$ cat config.mk
export PLATFORM = ihp-sg13g2
export DESIGN_NAME = ir_id_entry_ctrl
export DESIGN_NICKNAME = d
export VERILOG_FILES = /design/src/rtl/ir_pkg.sv /design/src/rtl/ir_timeout_timer.sv /design/src/rtl/ir_id_entry_ctrl.sv
export SDC_FILE = /design/constraint.sdc
export NUM_CORES = 1
export LEC_CHECK = 0
export ABC_AREA = 1
export BUFFER_PORTS_ARGS = -buffer_cell sg13g2_buf_2
export CORE_MARGIN = 25
export CORE_UTILIZATION = 59
export CTS_BUF_LIST = sg13g2_buf_8 sg13g2_buf_16
export DETAILED_ROUTE_END_ITERATION = 6
export GPL_TIMING_DRIVEN = 0
export PLACE_DENSITY = 0.82
export SLEW_MARGIN = 20
export SYNTH_ARGS = -nofsm -noshare
export SYNTH_HDL_FRONTEND = slang
export SYNTH_HIERARCHICAL = 1
export SYNTH_SLANG_ARGS = --single-unit
export TNS_END_PERCENT = 5
$ cat constraint.sdc
create_clock -name iCLK -period 1.95 [get_ports iCLK]
set_input_delay 0.39 -clock iCLK [delete_from_list [all_inputs] [get_ports iCLK]]
set_output_delay 0.39 -clock iCLK [all_outputs]
set_load 0.02 [all_outputs]
$ cat src/rtl/ir_pkg.sv
// Shared types and helpers for the IR remote user-ID entry path.
package ir_pkg;

  localparam int KEY_W = 10;

  typedef enum logic [1:0] {
    IDLE    = 2'd0,
    ENTRY   = 2'd1,
    CONFIRM = 2'd2,
    DELIVER = 2'd3
  } id_state_t;

  // Index of the highest set strobe bit; only meaningful when exactly one bit is high.
  function automatic logic [3:0] onehot_to_bcd(input logic [KEY_W-1:0] key);
    logic [3:0] bcd;
    bcd = '0;
    for (int i = 0; i < KEY_W; i++) begin
      if (key[i]) begin
        bcd = 4'(i);
      end
    end
    return bcd;
  endfunction

endpackage

$ cat src/rtl/ir_timeout_timer.sv
// Inactivity down-counter: reloads on load, clears whenever run is low,
// and flags expiry during the last counted cycle.
module ir_timeout_timer #(
  parameter int LOAD = 100
) (
  input  logic clk,
  input  logic rst,
  input  logic load,
  input  logic run,
  output logic expired
);

  localparam int W = $clog2(LOAD + 1);
  localparam logic [W-1:0] LOAD_V = W'(LOAD);
  localparam logic [W-1:0] ONE_V  = W'(1);

  logic [W-1:0] count;

  // run reflects whether the owner stays in a timed state next cycle, so the
  // count is already zero on the first cycle of an untimed state.
  always_ff @(posedge clk) begin
    if (rst || !run) begin
      count <= '0;
    end else if (load) begin
      count <= LOAD_V;
    end else if (count != '0) begin
      count <= count - ONE_V;
    end
  end

  assign expired = (count == ONE_V);

endmodule

$ cat src/rtl/ir_id_entry_ctrl.sv
// Multi-digit user-ID entry sequencer driven by IR key strobes, with
// backspace, confirm/cancel, inactivity timeout and a valid/ack hand-off.
module ir_id_entry_ctrl
  import ir_pkg::*;
#(
  parameter int NUM_DIGITS  = 4,
  parameter int TIMEOUT_CYC = 250_000_000
) (
  input  logic                    iCLK,
  input  logic                    iRST,
  input  logic [KEY_W-1:0]        iKEY_DIGIT,
  input  logic                    iKEY_YES,
  input  logic                    iKEY_NO,
  input  logic                    iKEY_RST,
  input  logic                    iID_ACK,
  output logic [4*NUM_DIGITS-1:0] oID,
  output logic                    oID_VALID,
  output logic [3:0]              oDIGIT_CNT,
  output logic                    oBUSY,
  output logic                    oERR,
  output logic [1:0]              oSTATE
);

  localparam int ID_W = 4 * NUM_DIGITS;
  localparam int KV_W = KEY_W + 2;
  localparam logic [3:0]      CNT_ONE  = 4'd1;
  localparam logic [3:0]      CNT_FULL = 4'(NUM_DIGITS);
  localparam logic [KV_W-1:0] KV_ONE   = KV_W'(1);

  id_state_t       state;
  logic [KV_W-1:0] key_vec;
  logic            any_key;
  logic            multi_key;
  logic            one_key;
  logic            digit_key;
  logic            key_ok;
  logic [3:0]      digit_val;
  logic            timer_load;
  logic            timer_run;
  logic            timer_expired;

  // x & (x-1) is non-zero exactly when two or more strobes coincide.
  assign key_vec   = {iKEY_DIGIT, iKEY_YES, iKEY_NO};
  assign any_key   = |key_vec;
  assign multi_key = |(key_vec & (key_vec - KV_ONE));
  assign one_key   = any_key & ~multi_key;
  assign digit_key = one_key & (|iKEY_DIGIT);
  assign digit_val = onehot_to_bcd(iKEY_DIGIT);
  assign key_ok    = one_key & ~iKEY_RST & ~timer_expired;

  // Timer stays armed only while the FSM remains in ENTRY/CONFIRM next cycle.
  always_comb begin
    timer_load = 1'b0;
    timer_run  = 1'b0;
    case (state)
      IDLE: begin
        timer_load = key_ok & digit_key;
        timer_run  = key_ok & digit_key;
      end
      ENTRY: begin
        timer_load = key_ok;
        timer_run  = ~iKEY_RST & ~timer_expired
                   & ~(key_ok & iKEY_NO & (oDIGIT_CNT == CNT_ONE));
      end
      CONFIRM: begin
        timer_load = key_ok;
        timer_run  = ~iKEY_RST & ~timer_expired & ~(key_ok & (iKEY_YES | iKEY_NO));
      end
      default: begin
        timer_load = 1'b0;
        timer_run  = 1'b0;
      end
    endcase
  end

  ir_timeout_timer #(
    .LOAD(TIMEOUT_CYC)
  ) u_timer (
    .clk     (iCLK),
    .rst     (iRST),
    .load    (timer_load),
    .run     (timer_run),
    .expired (timer_expired)
  );

  always_ff @(posedge iCLK) begin
    if (iRST) begin
      state      <= IDLE;
      oID        <= '0;
      oDIGIT_CNT <= '0;
      oID_VALID  <= 1'b0;
      oERR       <= 1'b0;
    end else begin
      oERR <= 1'b0;
      if (iKEY_RST) begin
        state      <= IDLE;
        oID        <= '0;
        oDIGIT_CNT <= '0;
        oID_VALID  <= 1'b0;
      end else if (timer_expired) begin
        state      <= IDLE;
        oID        <= '0;
        oDIGIT_CNT <= '0;
        oID_VALID  <= 1'b0;
        oERR       <= 1'b1;
      end else begin
        case (state)
          IDLE: begin
            if (multi_key) begin
              oERR <= 1'b1;
            end else if (digit_key) begin
              oID        <= ID_W'(digit_val);
              oDIGIT_CNT <= CNT_ONE;
              state      <= (CNT_ONE == CNT_FULL) ? CONFIRM : ENTRY;
            end
          end
          ENTRY: begin
            if (multi_key) begin
              oERR <= 1'b1;
            end else if (digit_key) begin
              oID        <= (oID << 4) | ID_W'(digit_val);
              oDIGIT_CNT <= oDIGIT_CNT + CNT_ONE;
              if ((oDIGIT_CNT + CNT_ONE) == CNT_FULL) begin
                state <= CONFIRM;
              end
            end else if (one_key && iKEY_NO) begin
              oID        <= oID >> 4;
              oDIGIT_CNT <= oDIGIT_CNT - CNT_ONE;
              if (oDIGIT_CNT == CNT_ONE) begin
                state <= IDLE;
              end
            end else if (one_key && iKEY_YES) begin
              oERR <= 1'b1;
            end
          end
          CONFIRM: begin
            if (multi_key) begin
              oERR <= 1'b1;
            end else if (one_key && iKEY_YES) begin
              state     <= DELIVER;
              oID_VALID <= 1'b1;
            end else if (one_key && iKEY_NO) begin
              state      <= IDLE;
              oID        <= '0;
              oDIGIT_CNT <= '0;
            end
          end
          DELIVER: begin
            if (iID_ACK) begin
              state      <= IDLE;
              oID        <= '0;
              oDIGIT_CNT <= '0;
              oID_VALID  <= 1'b0;
            end
          end
        endcase
      end
    end
  end

  assign oBUSY  = (state != IDLE);
  assign oSTATE = state;

endmodule
## After elaboration in Yosys (flattened, before gate mapping)

Cells that the tools add are included.

- Register bits after elaboration: 52
- Bits of input ports: 16
- Output and inout bits: 25
- Logic and storage cells: 124

- Add/sub/neg operators: 4
- Equality and inequality tests: 18
- Mux-type cells: 56
- Bitwise gates (word level): 19
- Reduce and logical (&&, ||, !) cells: 20

Operators by type and width:

| operator | count |
|---|---|
| 16-bit two-way mux | 9 |
| 16-bit one-hot mux with 4 select lines | 1 |
| 4-bit two-way mux | 15 |
| 28-bit two-way mux | 2 |
| 28-bit by 1-bit == test with 1-bit output, second input constant | 1 |
| 28-bit nonzero test | 1 |
| 28-bit by 1-bit subtractor with 28-bit output, second input constant | 1 |
| 2-bit two-way mux | 13 |
| 12-bit OR reduction | 2 |
| 2-bit != test, second input constant | 8 |
| 16-bit by 4-bit OR with 16-bit output | 1 |
| 4-bit one-hot mux with 4 select lines | 1 |
| 12-bit AND | 1 |
| 3-bit != test, second input constant | 4 |
| 12-bit by 1-bit subtractor with 12-bit output, second input constant | 1 |
| 1-bit AND | 11 |
| 1-bit two-way mux | 10 |
| 10-bit OR reduction | 1 |
| 9-bit AND reduction | 1 |
| 2-bit one-hot mux with 4 select lines | 1 |
| 8-bit AND reduction | 1 |
| 2-bit OR reduction | 4 |
| 1-bit one-hot mux with 2 select lines | 3 |
| 2-bit nonzero test | 3 |
| other kinds (15) | 21 |

## Logic depth before layout (Yosys ltp)

Gate-level depths: netlist (run 1).

- Depth after elaboration: 15
- Depth in mapped cells: 18
- Mapped depth without buffers: 17

## Hierarchy

Netlist (run 1), hierarchy kept.

Modules (own cells, without submodules):

| module | times used | cells each | area each (um^2) | sequential area each (um^2) |
|---|---|---|---|---|
| ir_id_entry_ctrl | 1 | 270 | 3183.8 | 1175.7 |
| ir_timeout_timer | 1 | 190 | 2777.8 | 1371.7 |

## Worst setup path before layout (run 1)

No wires, ideal clock.

- Path type: in2reg
- Start point: input port iKEY_DIGIT[5]
- End point: register u_timer.count[0]
- Setup time: 131 ps
- Arrival: 1658 ps
- Data required time: 1819 ps
- Setup slack: 161 ps
- Cell stages on the path: 15
- Path buffers: 1
- Cell sequence: nor2_2 inv_1 nor3_1 nor2_1 nor2_1 nand2_1 a21oi_1 nand3_1 o21ai_1 nor2b_1 inv_1 nor2_1 inv_1 buf_1 nor3_1

- Longest elaborated chain between the ends: 15
- Elaborated cells between the ends (all ways): 23
- Classes of those cells: add/sub: 1; mux: 2; bitwise: 14; reduce/logical: 6

Ends and longest elaborated chain:

| what | line | source |
|---|---|---|
| from (decl) | ir_id_entry_ctrl.sv:11 | `input logic [KEY_W-1:0] iKEY_DIGIT,` |
| 12-bit by 1-bit subtractor with 12-bit output | ir_id_entry_ctrl.sv:45 | `assign multi_key = \|(key_vec & (key_vec - KV_ONE));` |
| 12-bit AND | ir_id_entry_ctrl.sv:45 |  |
| 12-bit OR reduction | ir_id_entry_ctrl.sv:45 |  |
| 1-bit inverter | ir_id_entry_ctrl.sv:46 | `assign one_key = any_key & ~multi_key;` |
| 1-bit AND | ir_id_entry_ctrl.sv:46 |  |
| 1-bit AND (2 in series) | ir_id_entry_ctrl.sv:49 | `assign key_ok = one_key & ~iKEY_RST & ~timer_expired;` |
| 1-bit AND (2 in series) | ir_id_entry_ctrl.sv:63 | `& ~(key_ok & iKEY_NO & (oDIGIT_CNT == CNT_ONE));` |
| 1-bit inverter | ir_id_entry_ctrl.sv:63 |  |
| 1-bit AND | ir_id_entry_ctrl.sv:63 |  |
| 1-bit one-hot mux with 3 select lines (*) | ir_id_entry_ctrl.sv:55 | `case (state)` |
| via timer_run | ir_id_entry_ctrl.sv:39 | `logic timer_run;` |
| 1-bit logical NOT (*) | ir_timeout_timer.sv:22 | `if (rst \|\| !run) begin` |
| 1-bit logical OR (*) | ir_timeout_timer.sv:22 |  |
| 2-bit OR reduction (no source line) (*) | n/a |  |
| to (signal assigned) | ir_timeout_timer.sv:27 | `count <= count - ONE_V;` |
| to (decl) | ir_timeout_timer.sv:17 | `logic [W-1:0] count;` |

Mark *: on every way through the listed nets, which the timed path passes. The rest lies on a longest branch.
A chain may end at the register's enable or synchronous reset.

## Worst setup path after layout (run 1)

- Start point: input port iKEY_YES
- End point: register oDIGIT_CNT[3]

- Longest elaborated chain between the ends: 9
- Elaborated cells between the ends (all ways): 20
- Classes of those cells: add/sub: 1; eq/ne: 7; mux: 3; bitwise: 4; reduce/logical: 5

Ends and longest elaborated chain:

| what | line | source |
|---|---|---|
| from (decl) | ir_id_entry_ctrl.sv:12 | `input logic iKEY_YES,` |
| 12-bit by 1-bit subtractor with 12-bit output | ir_id_entry_ctrl.sv:45 |  |
| 12-bit AND | ir_id_entry_ctrl.sv:45 |  |
| 12-bit OR reduction | ir_id_entry_ctrl.sv:45 |  |
| 1-bit inverter | ir_id_entry_ctrl.sv:46 |  |
| 1-bit AND | ir_id_entry_ctrl.sv:46 |  |
| 1-bit AND | ir_id_entry_ctrl.sv:47 | `assign digit_key = one_key & (\|iKEY_DIGIT);` |
| 4-bit two-way mux | ir_id_entry_ctrl.sv:120 | `end else if (digit_key) begin` |
| 4-bit two-way mux | ir_id_entry_ctrl.sv:118 | `if (multi_key) begin` |
| 4-bit one-hot mux with 4 select lines | ir_id_entry_ctrl.sv:107 | `case (state)` |
| to (signal assigned) | ir_id_entry_ctrl.sv:122 | `oDIGIT_CNT <= oDIGIT_CNT + CNT_ONE;` |
| to (signal assigned) | ir_id_entry_ctrl.sv:128 | `oDIGIT_CNT <= oDIGIT_CNT - CNT_ONE;` |
| to (decl) | ir_id_entry_ctrl.sv:18 | `output logic [3:0] oDIGIT_CNT,` |

Several ways; a longest one is shown, not always the timed one. The select of a mux whose other input is x is not followed.

==> results of run 1 <==
synthesized netlist by cell type, drive strengths merged, types with 5 or more instances:
cell    count
nand2     100
nor2       81
inv        55
dfrbpq     52
a21oi      38
nand3      25
nor3       21
o21ai      17
nor2b      14
a22oi      12
nand2b     12
buf         8
nand4       5
final timing paths:
path / startpoint / to / slack (ps) / cells after the start
setup / recovery: iKEY_YES / oDIGIT_CNT[3] / 20 / 18
hold / removal: u_timer/count[10] / u_timer/count[10] / 300 / 2
setup reg to reg: u_timer/count[24] / u_timer/count[2] / 190 / 13
hold reg to reg: u_timer/count[10] / u_timer/count[10] / 300 / 2
cell families after synthesis:
| logic type | count (synthesis) | share of synthesized area |
|---|---|---|
| DFF | 52 | 0.4273 |
| other | 2 | 0.002435 |
| and+or+nand+nor | 264 | 0.3725 |
| AOI/OAI and AO/OA | 73 | 0.1195 |
| buffers and inverters | 63 | 0.06361 |
| xor gates and xnor gates | 6 | 0.01461 |
report_power, final:
| part | internal (mW) | total (mW) | switching, mW |
|---|---|---|---|
| Sequential | 1.44 | 1.44 | 0.000175 |
| Combinational | 0.0233 | 0.0721 | 0.0487 |
| Clock | 0.346 | 0.609 | 0.263 |
| Total | 1.81 | 2.12 | 0.311 |
state kept, by name, indices dropped and copies added, names as in the netlist:
signal	count
oID_VALID	1
oSTATE	2
u_timer/count	28
oID	16
oDIGIT_CNT	4
oERR	1
worst reg2reg max path: stages, from the launching register on:
cell and delay, ps:
dfrbpq_1 190, nor2_1 90, inv_1 80, nor3_2 130, inv_1 100, nor4_2 140, and4_1 240, nor2_1 80
and4_2 120, buf_2 110, nor2_2 70, inv_2 70, buf_1 100, nor3_1 110
metal layers:
metal,part of all wire,vias to the layer above
Metal5,0,-
Metal4,0.040,0
Metal3,0.43,121
Metal2,0.53,1474
Metal1,-,1754
final cells by class:
type / instances / area (µm²) / area share
Buffer: 7 / 67.13 / 0.009163
Clock buffer: 9 / 212.3 / 0.02897
Clock inverter: 4 / 21.77 / 0.002972
Inverter: 55 / 317.5 / 0.04334
Multi-Input combinational cell: 343 / 3095 / 0.4225
Sequential cell: 52 / 2547 / 0.3477
Tie cell: 52 / 377.4 / 0.05151
Timing Repair Buffer: 72 / 687.7 / 0.09386
timing repair:
item | CTS | global route
setup buffers | 3 | 17
pin swaps | 3 | 13
gates cloned | 0 | 0
setup endpoints to repair | 38 | 43
resized for setup | 17 | 27
==> out/results.ini, run 1 <==
[outcome]
status = finished, final reports clean

[timing]
final_max_slew_viol_count = 0
hold_ws_ps = 300.4
fin_crit_ps = 1929
finalSetupViolCount = 0
fanout_violations = 0
clock_skew_ps = 4.921
hold_viol = 0
max_freq_mhz = 518.3
finalSetupTns_ps = 0
worst_slack_ps = 20.52
period_share = 0.9895
rsz0062_at_grt = true
maxSlewHeadroom = 0.8501
tightest_slew_ps = 375.9

[clock_tree]
cts_root_buffer = buf_8
path_clk_slew_ps = 30
cts.sinks = 52
cts_made_buffers = 9
cts_max_level = 3
clockBufferDepth = 2
clk_latency_ps = 180
cts_tree = done
postCtsHoldBufs = 0

[route]
drt-pass1-iter-count = 5
ant_nets = 0
routed_wl_um = 12310
viasPerCell = 5.638
drc = 0
drt-metal2-wl_um = 6568
wl_metal3_um = 5241
wl_metal4_um = 496
wl_per_cell_um = 20.72
drt_iter0_markers = 253
vias = 3349

[die]
ios = 41
die-area_um2 = 22660
rows = 26
core_um2 = 9812
die_w_um = 150.5
start_util = 0.6076
fp.dieH_um = 150.5
taps = 0

[min_path]
holdCritPathClass = flip-flop to flip-flop

[logic_synthesis]
synth-main-ff-cell = dfrbpq_1
ys_types = 31
yosys-top-cells-area = dfrbpq_1 43%, nand2_1 11%, nor2_1 7.9%
yosys.area.top_type = dfrbpq_1
yosys_warnings = 4
ys_seq_area_frac = 0.4273
ys_seq_elements = 52
post_synth.cell_area_avg_um2 = 12.96
syn_inst = 460
netlist_area_um2 = 5962
synth_top_area_share = 0.4273

[worst_setup_path]
slowest_delay_ps = 160
end_kind = flip-flop
crit_arrival_ps = 1990
crit_fanout = 8
crit_buf_inv = 6
critPathSlowestCell = nand3_1
path_class = input port to flip-flop
path_cells = buf_2 -> nor2_2 -> nand3_1 -> nand2_1 -> nand2_2 -> nor2_2 -> nand3_1 -> buf_4 -> buf_4 -> nand2_2 -> nand2b_2 -> nor2_2 -> nand2_2 -> buf_8 -> buf_4 -> buf_8 -> o21ai_1 -> nor2_1
startpoint_type = input port
cp_top_family = simple AND/OR/NAND/NOR gates
required_ps = 2010

[finish]
final_cells = 594
final_common_cell = nand2_1
drive_gt1_frac = 0.2020
final_util = 0.7467
nNetsFinal = 608
post-route-cell-area_um2 = 7327
areaGrowthSynthToFinish_pct = 22.89
antenna-diode-count = 0
layout_common_cells = 90 x nand2_1, 60 x nor2_1, 52 x dfrbpq_1, 52 x tiehi, 49 x inv_1
nFillCells = 470

[global_route]
grt-busiest-layer = Metal2
antenna_found_initial = 0
first_global_vias = 3100
grtUsagemetal2 = 0.1951
grt_pass1_wl_um = 19220
grt_use_metal3 = 0.1123
grt_max_degree = 9
grt_usage = 0.07441
grt_overflow = 0
metal4_usage = 0

[run]
cap_violations = 0

[pwr]
ir_drop_mv = 3.628
cellPowerDensity_nw_per_um2 = 290.0
power_mw = 2.125
p_leak_nw = 194.7

[placed_design]
globalplace.congestion = 0.4770
placed_cells = 562
place_ws_ps = -475.6
hpwlAfterDp_um = 9557
placed_cell_area_um2 = 6775
numPortBuffers = 40

Note: power is estimated with default switching activity, not from simulation.
==> run 2: changes to the inputs <==
--- a/config.mk
+++ b/config.mk
@@ -8,11 +8,11 @@
 export ABC_AREA = 1
 export BUFFER_PORTS_ARGS = -buffer_cell sg13g2_buf_2
 export CORE_MARGIN = 25
-export CORE_UTILIZATION = 59
-export CTS_BUF_LIST = sg13g2_buf_8 sg13g2_buf_16
+export CORE_UTILIZATION = 60
+export CTS_BUF_LIST = sg13g2_buf_8
 export DETAILED_ROUTE_END_ITERATION = 6
 export GPL_TIMING_DRIVEN = 0
-export PLACE_DENSITY = 0.82
+export PLACE_DENSITY = 0.83
 export SLEW_MARGIN = 20
 export SYNTH_ARGS = -nofsm -noshare
 export SYNTH_HDL_FRONTEND = slang
==> run 2 against run 1 <==
Final cell count is 1.2% higher. Core utilization increased by 5.0 points. Final area grew 1.7%. Global-route usage is 0.11 points higher. Clock power barely moved. Fmax up 2.0%. Count of clock-buffer cells in the layout did not move. First-iteration DRC count decreased by 12%. Non-clock buffer count up 7. Register-to-register slack gained 20 ps. Largest cell class unchanged. Largest power group unchanged. Highest routed layer is now Metal5.
==> out/results.ini, run 2 (synthesis results as in run 1) <==
[finish]
final_util = 0.7971  ; +0.05041
antenna-diode-count = 0  ; unchanged
multiInputGateArea_um2 = 3088  ; -0.23%
nNetsFinal = 615  ; +1.2%
final_common_cell = nand2_1
top_regs = u_timer/count x28, oID x16, oDIGIT_CNT x4
nFillCells = 421  ; -10%
areaGrowthSynthToFinish_pct = 24.92
top_register = u_timer/count
layout_common_cells = 89 x nand2_1, 59 x nor2_1, 52 x dfrbpq_1, 52 x tiehi, 50 x inv_1
ff_latch_area_um2 = 2547  ; unchanged
largest_reg_flops = 28  ; unchanged
drive_gt1_frac = 0.1980  ; -0.004017

[die]
start_util = 0.6381  ; +0.03044
rows = 25  ; -3.8%
fp.dieH_um = 149.7  ; -0.56%
die_w_um = 149.7  ; -0.56%
core_um2 = 9344  ; -4.8%
taps = 0  ; unchanged
die-area_um2 = 22410  ; -1.1%
ios = 41  ; unchanged

[route]
drc = 0  ; unchanged
viasPerCell = 5.644  ; +0.10%
drt_iter0_markers = 223  ; -12%
drt-pass1-iter-count = 5  ; unchanged
vias = 3392  ; +1.3%
routed_wl_um = 12320  ; +0.12%
ant_nets = 0  ; unchanged
wl_per_cell_um = 20.50  ; -1.0%

[worst_setup_path]
cp_top_family = simple AND/OR/NAND/NOR gates
critPathSlowestCell = nand3_1
rrSetupSlack_ps = 210  ; +20 ps
crit_arrival_ps = 1950  ; -40 ps
startpoint = iKEY_DIGIT[0]
path_cells = buf_2 -> nor2_2 -> nand3_1 -> nand2_1 -> nand2_2 -> nor2_2 -> nand3_1 -> inv_1 -> nor2b_1 -> nor2_2 -> nand2_2 -> buf_8 -> buf_16 -> buf_16 -> o21ai_1 -> nor2_1
slowest_delay_ps = 160  ; about the same
critPathMostFrequentCell = nor2_2
crit_fanout = 8  ; unchanged
crit_buf_inv = 5  ; -1
end_kind = flip-flop
path_class = input port to flip-flop
rr_startpoint = u_timer/count[24]
startpoint_type = input port
required_ps = 2010  ; about the same

[pwr]
combPwrFrac = 0.038  ; +0.004
pwr-share-clk = 0.286  ; about the same
pwr-share-seq = 0.676  ; -0.004
p_int_mw = 1.820  ; +0.38%
cellPowerDensity_nw_per_um2 = 286.7  ; -1.1%
switching_share = 0.1478  ; +0.001233
ir_drop_mv = 11.22  ; +210%
p_leak_nw = 158.9  ; -18%
switchingPower_mw = 0.3157  ; +1.4%

[placed_design]
hpwlAfterDp_um = 9361  ; -2.1%
globalplace.congestion = 0.4872  ; +2.1%
numPortBuffers = 40  ; unchanged

[global_route]
grt_pass1_wl_um = 19240  ; about the same
grt_max_degree = 9  ; unchanged
first_global_vias = 3245  ; +4.7%
antenna_found_initial = 0  ; unchanged
grt_overflow = 0  ; unchanged
grt_usage = 0.07549  ; +0.001082

[clock_tree]
cts_max_level = 3  ; unchanged
cts_made_buffers = 9  ; unchanged
clockBufferDepth = 2  ; unchanged
clk_latency_ps = 180  ; about the same
cts_root_buffer = buf_8
cts_tree = done
path_clk_slew_ps = 30  ; about the same
cts.sinks = 52  ; unchanged
postCtsHoldBufs = 0  ; unchanged

[timing]
max_freq_mhz = 528.7  ; +2.0%
fin_crit_ps = 1892  ; -37.93 ps
hold_viol = 0  ; unchanged
fanout_violations = 0  ; unchanged
hold_ws_ps = 306.8  ; +6.466 ps
maxSlewHeadroom = 0.8494  ; about the same
final_max_slew_viol_count = 0  ; unchanged
clock_skew_ps = 5.196  ; +0.2751 ps
finalSetupViolCount = 0  ; unchanged
period_share = 0.9700  ; -0.01945
rsz0062_at_grt = true
finalSetupTns_ps = 0  ; unchanged
tightest_slew_ps = 377.7  ; +1.776 ps

[outcome]
status = finished, final reports clean

[min_path]
hp-start = u_timer/count[10]
holdCritPathClass = flip-flop to flip-flop

[run]
cap_violations = 0  ; unchanged

run 2: cell types whose count changed in the layout (fill, tap and decap cells not counted), sizes merged:
cell	before	now
buf	88	95
run 2: metal layers:
layer | global-route usage | vias up | routed length, µm
Metal5 | 0 | - | 49
Metal4 | 0 | 3 | 586
Metal3 | 0.1189 | 133 | 5382
Metal2 | 0.1913 | 1497 | 6302
Metal1 | - | 1759 | -
run 2: per-stage QoR:
| step | worst slack [ps] | area (µm²) | total power, mW | cells |
|---|---|---|---|---|
| 6_report | 58.45 | 7448 | 2.136 | 601 |
| 5_1_grt | -116.5 | 7448 | 2.198 | 601 |
| 4_1_cts | 7.672 | 7098 | 2.131 | 581 |
| 3_5_place_dp | -501.1 | 6775 | 1.522 | 562 |
| 3_3_place_gp | -286.3 | 6688 | 1.520 | 550 |
| 2_1_floorplan | 161.0 | 6325 | 1.498 | 510 |
run 2: worst min-delay path, delay by kind of cell, from the launching register on:
kind / cells / cell delay (ps)
flops: 1 / 180
simple gates: 1 / 40
compound gates: 1 / 60
run 2: final cells by class:
class	instances	share of cell area
plain buffers	7	0.01315
clock buffers	9	0.02850
clock inverters	4	0.002923
inverters	55	0.04239
multi-input cells	343	0.4146
flip-flops and latches	52	0.3420
tie cells	52	0.05067
repair buffers	79	0.1057
run 2: power groups by stage:
stage	registers [mW]	clock network [mW]	logic, mW
after detailed placement	1.46	0	0.0641
after global placement	1.46	0	0.0617
after CTS	1.44	0.620	0.0666
after global routing	1.44	0.664	0.0914
after floorplan	1.46	0	0.0389
final	1.44	0.610	0.0816
run 2: final timing paths:
check        cells past startpoint           endpoint
min reg2reg                      2  u_timer/count[10]
max reg2reg                     13  u_timer/count[20]
min                              2  u_timer/count[10]
max                             16      oDIGIT_CNT[2]
run 2: repair_timing:
| item | CTS | global route |
|---|---|---|
| pin swaps | 5 | 15 |
| endpoints found under the setup margin | 45 | 46 |
| setup buffers | 7 | 20 |
| gates resized for setup | 15 | 33 |
| endpoints found under the hold margin | 0 | 0 |
==> run 3: changes to the inputs <==
--- a/config.mk
+++ b/config.mk
@@ -5,7 +5,6 @@
 export SDC_FILE = /design/constraint.sdc
 export NUM_CORES = 1
 export LEC_CHECK = 0
-export ABC_AREA = 1
 export BUFFER_PORTS_ARGS = -buffer_cell sg13g2_buf_2
 export CORE_MARGIN = 25
 export CORE_UTILIZATION = 60
==> run 3 against run 2 <==
Count of clock-buffer cells in the layout is the same. Power shrank 0.55%. Fmax shrank 0.44%. Wire length grew 5.1%. Synthesized cell count shrank 14%. Via count shrank 0.59%. Register-to-register slack lost 160 ps. Final area shrank 1.5%. Critical path type is now flip-flop to flip-flop. Largest cell class unchanged. Largest power group unchanged. Highest routed layer is now Metal4.
==> out/results.ini, run 3 <==
[die]
ios = 41  ; unchanged
taps = 0  ; unchanged
fp.dieH_um = 149.8  ; about the same
core_um2 = 9718  ; +4.0%
die_w_um = 149.8  ; about the same
die-area_um2 = 22430  ; +0.12%
rows = 26  ; +4.0%
start_util = 0.6146  ; -0.02342

[finish]
largest_reg_flops = 28  ; unchanged
top_regs = u_timer/count x28, oID x16, oDIGIT_CNT x4
areaGrowthSynthToFinish_pct = 22.84
top_register = u_timer/count
antenna-diode-count = 0  ; unchanged
final_cells = 539  ; -10%
final_util = 0.7550  ; -0.04205
final_common_cell = buf_2
nFillCells = 449  ; +6.7%
nNetsFinal = 553  ; -10%
drive_gt1_frac = 0.1800  ; -0.01804
layout_common_cells = 54 x buf_2, 52 x tiehi, 51 x dfrbpq_1, 39 x a21oi_1, 36 x nor2_1
post-route-cell-area_um2 = 7337  ; -1.5%

[clock_tree]
cts_tree = done
cts.sinks = 52  ; unchanged
cts_root_buffer = buf_8
cts_max_level = 3  ; unchanged
path_clk_slew_ps = 30  ; about the same
postCtsHoldBufs = 0  ; unchanged
clk_latency_ps = 170  ; about the same
cts_made_buffers = 9  ; unchanged
clockBufferDepth = 2  ; unchanged

[timing]
finalSetupViolCount = 0  ; unchanged
hold_viol = 0  ; unchanged
tightest_slew_ps = 505.4  ; +127.6 ps
maxSlewHeadroom = 0.7985  ; -0.05091
clock_skew_ps = 4.678  ; -0.5178 ps
rsz0062_at_grt = true
period_share = 0.9743  ; +0.004300
fin_crit_ps = 1900  ; +8.384 ps
fanout_violations = 0  ; unchanged
final_max_slew_viol_count = 0  ; unchanged
finalSetupTns_ps = 0  ; unchanged
worst_slack_ps = 50.07  ; -8.384 ps
max_freq_mhz = 526.3  ; -0.44%

[min_path]
holdCritPathClass = flip-flop to flip-flop

[placed_design]
placed_cell_area_um2 = 6813  ; +0.56%
place_ws_ps = -601.2  ; -100.1 ps
globalplace.congestion = 0.4854  ; -0.37%
hpwlAfterDp_um = 9460  ; +1.1%
numPortBuffers = 39  ; -2.5%
placed_cells = 503  ; -10%

[outcome]
status = finished, final reports clean

[worst_setup_path]
slowest_delay_ps = 230  ; +70 ps
rrSetupSlack_ps = 50  ; -160 ps
crit_fanout = 4  ; -4
startpoint_type = flip-flop
critPathSlowestCell = nor4_2
end_kind = flip-flop
critPathMostFrequentCell = buf_1
path_class = flip-flop to flip-flop
crit_arrival_ps = 1950  ; about the same
required_ps = 2000  ; about the same
path_cells = nor4_2 -> buf_1 -> buf_1 -> buf_1 -> buf_1 -> buf_1 -> buf_1 -> buf_1 -> buf_1 -> buf_1 -> buf_1 -> buf_1 -> and3_1 -> and3_2 -> mux2_1 -> a21oi_2

[pwr]
p_leak_nw = 189.8  ; +19%
ir_drop_mv = 3.449  ; -69%
cellPowerDensity_nw_per_um2 = 289.5  ; +0.95%

[global_route]
first_global_vias = 3325  ; +2.5%
antenna_found_initial = 0  ; unchanged
grt_usage = 0.07956  ; +0.004066
grt_pass1_wl_um = 20710  ; +7.6%
grt_overflow = 0  ; unchanged
grt_max_degree = 9  ; unchanged

[route]
routed_wl_um = 12960  ; +5.1%
drt_iter0_markers = 363  ; +63%
ant_nets = 0  ; unchanged
viasPerCell = 6.256  ; +11%
vias = 3372  ; -0.59%
drt-pass1-iter-count = 4  ; -1
wl_per_cell_um = 24.04  ; +17%
drc = 0  ; unchanged

[logic_synthesis]
synth_commonest_cells = 52 x dfrbpq_1, 40 x a21oi_1, 37 x nor2_1, 32 x nand2_1, 31 x o21ai_1
yosysMostFrequentCell = dfrbpq_1
yosys_warnings = 4  ; unchanged
synth_top_area_share = 0.4265  ; -0.0007708
yosys-top-cells-area = dfrbpq_1 43%, a21oi_1 6.1%, o21ai_1 4.7%
synth-main-ff-cell = dfrbpq_1
netlist_area_um2 = 5973  ; +0.18%
ys_seq_area_frac = 0.4265  ; -0.0007708
post_synth.cell_area_avg_um2 = 15.05  ; +16%
syn_inst = 397  ; -14%
ys_seq_elements = 52  ; unchanged
ys_types = 37  ; +19%
yosys.area.top_type = dfrbpq_1

[run]
cap_violations = 0  ; unchanged

-- run 3: cell type report --
| type | count | area (µm²) | area share |
|---|---|---|---|
| plain buffers | 20 | 223.2 | 0.03042 |
| clock buffers | 9 | 212.3 | 0.02893 |
| clock inverters | 4 | 21.77 | 0.002967 |
| inverters | 17 | 94.35 | 0.01286 |
| multi-input cells | 306 | 3152 | 0.4295 |
| flip-flops and latches | 52 | 2549 | 0.3474 |
| tie cells | 52 | 377.4 | 0.05143 |
| repair buffers | 79 | 707.6 | 0.09644 |
-- run 3: cells by family after synthesis --
kind of cell | synth area share
DFF | 0.4265
other | 0.002430
muxes | 0.03949
xor gates and xnor gates | 0.009721
buffers and inverters | 0.05073
AOI/OAI and AO/OA | 0.1585
and+or+nand+nor | 0.3126
-- run 3: power by group --
part	internal (mW)	switching, mW
clock	0.346	0.269
sequential	1.44	0.000146
combinational	0.0208	0.0445
-- run 3: layer usage --
metal   global-route usage  up-vias  wire [µm]
Metal1                   -     1710          -
Metal2              0.1988     1553       6671
Metal3              0.1273      109       5837
Metal4           0.0004186        0        446
Metal5                   0        -          0
-- run 3: repair_timing --
action | 4_1_cts | 5_1_grt
gates resized for setup | 11 | 20
setup endpoints to repair | 34 | 43
setup buffers | 6 | 17
pin swaps | 2 | 7
-- run 3: stage by stage --
| stage | hold slack (ps) | total power [mW] |
|---|---|---|
| 3_3_place_gp | 291.3 | 1.516 |
| 4_1_cts | 308.2 | 2.129 |
| 3_5_place_dp | 299.7 | 1.518 |
| 2_1_floorplan | 274.3 | 1.492 |
| 6_report | 311.5 | 2.124 |
| 5_1_grt | 327.4 | 2.182 |
-- run 3: worst paths after layout --
kind	from	endpoint	depth (start not counted)
worst max-delay path	u_timer/count[19]	u_timer/count[25]	16
worst min-delay path	u_timer/count[15]	u_timer/count[15]	2
worst max register to register	u_timer/count[19]	u_timer/count[25]	16
worst min register to register	u_timer/count[15]	u_timer/count[15]	2
-- run 3: critical path, delay by kind of cell (launching register included) --
kind	cells	cell delay [ps]
mux	1	180
compound gates	1	60
buf+inv	11	800
simple gates	3	530
flops	1	200
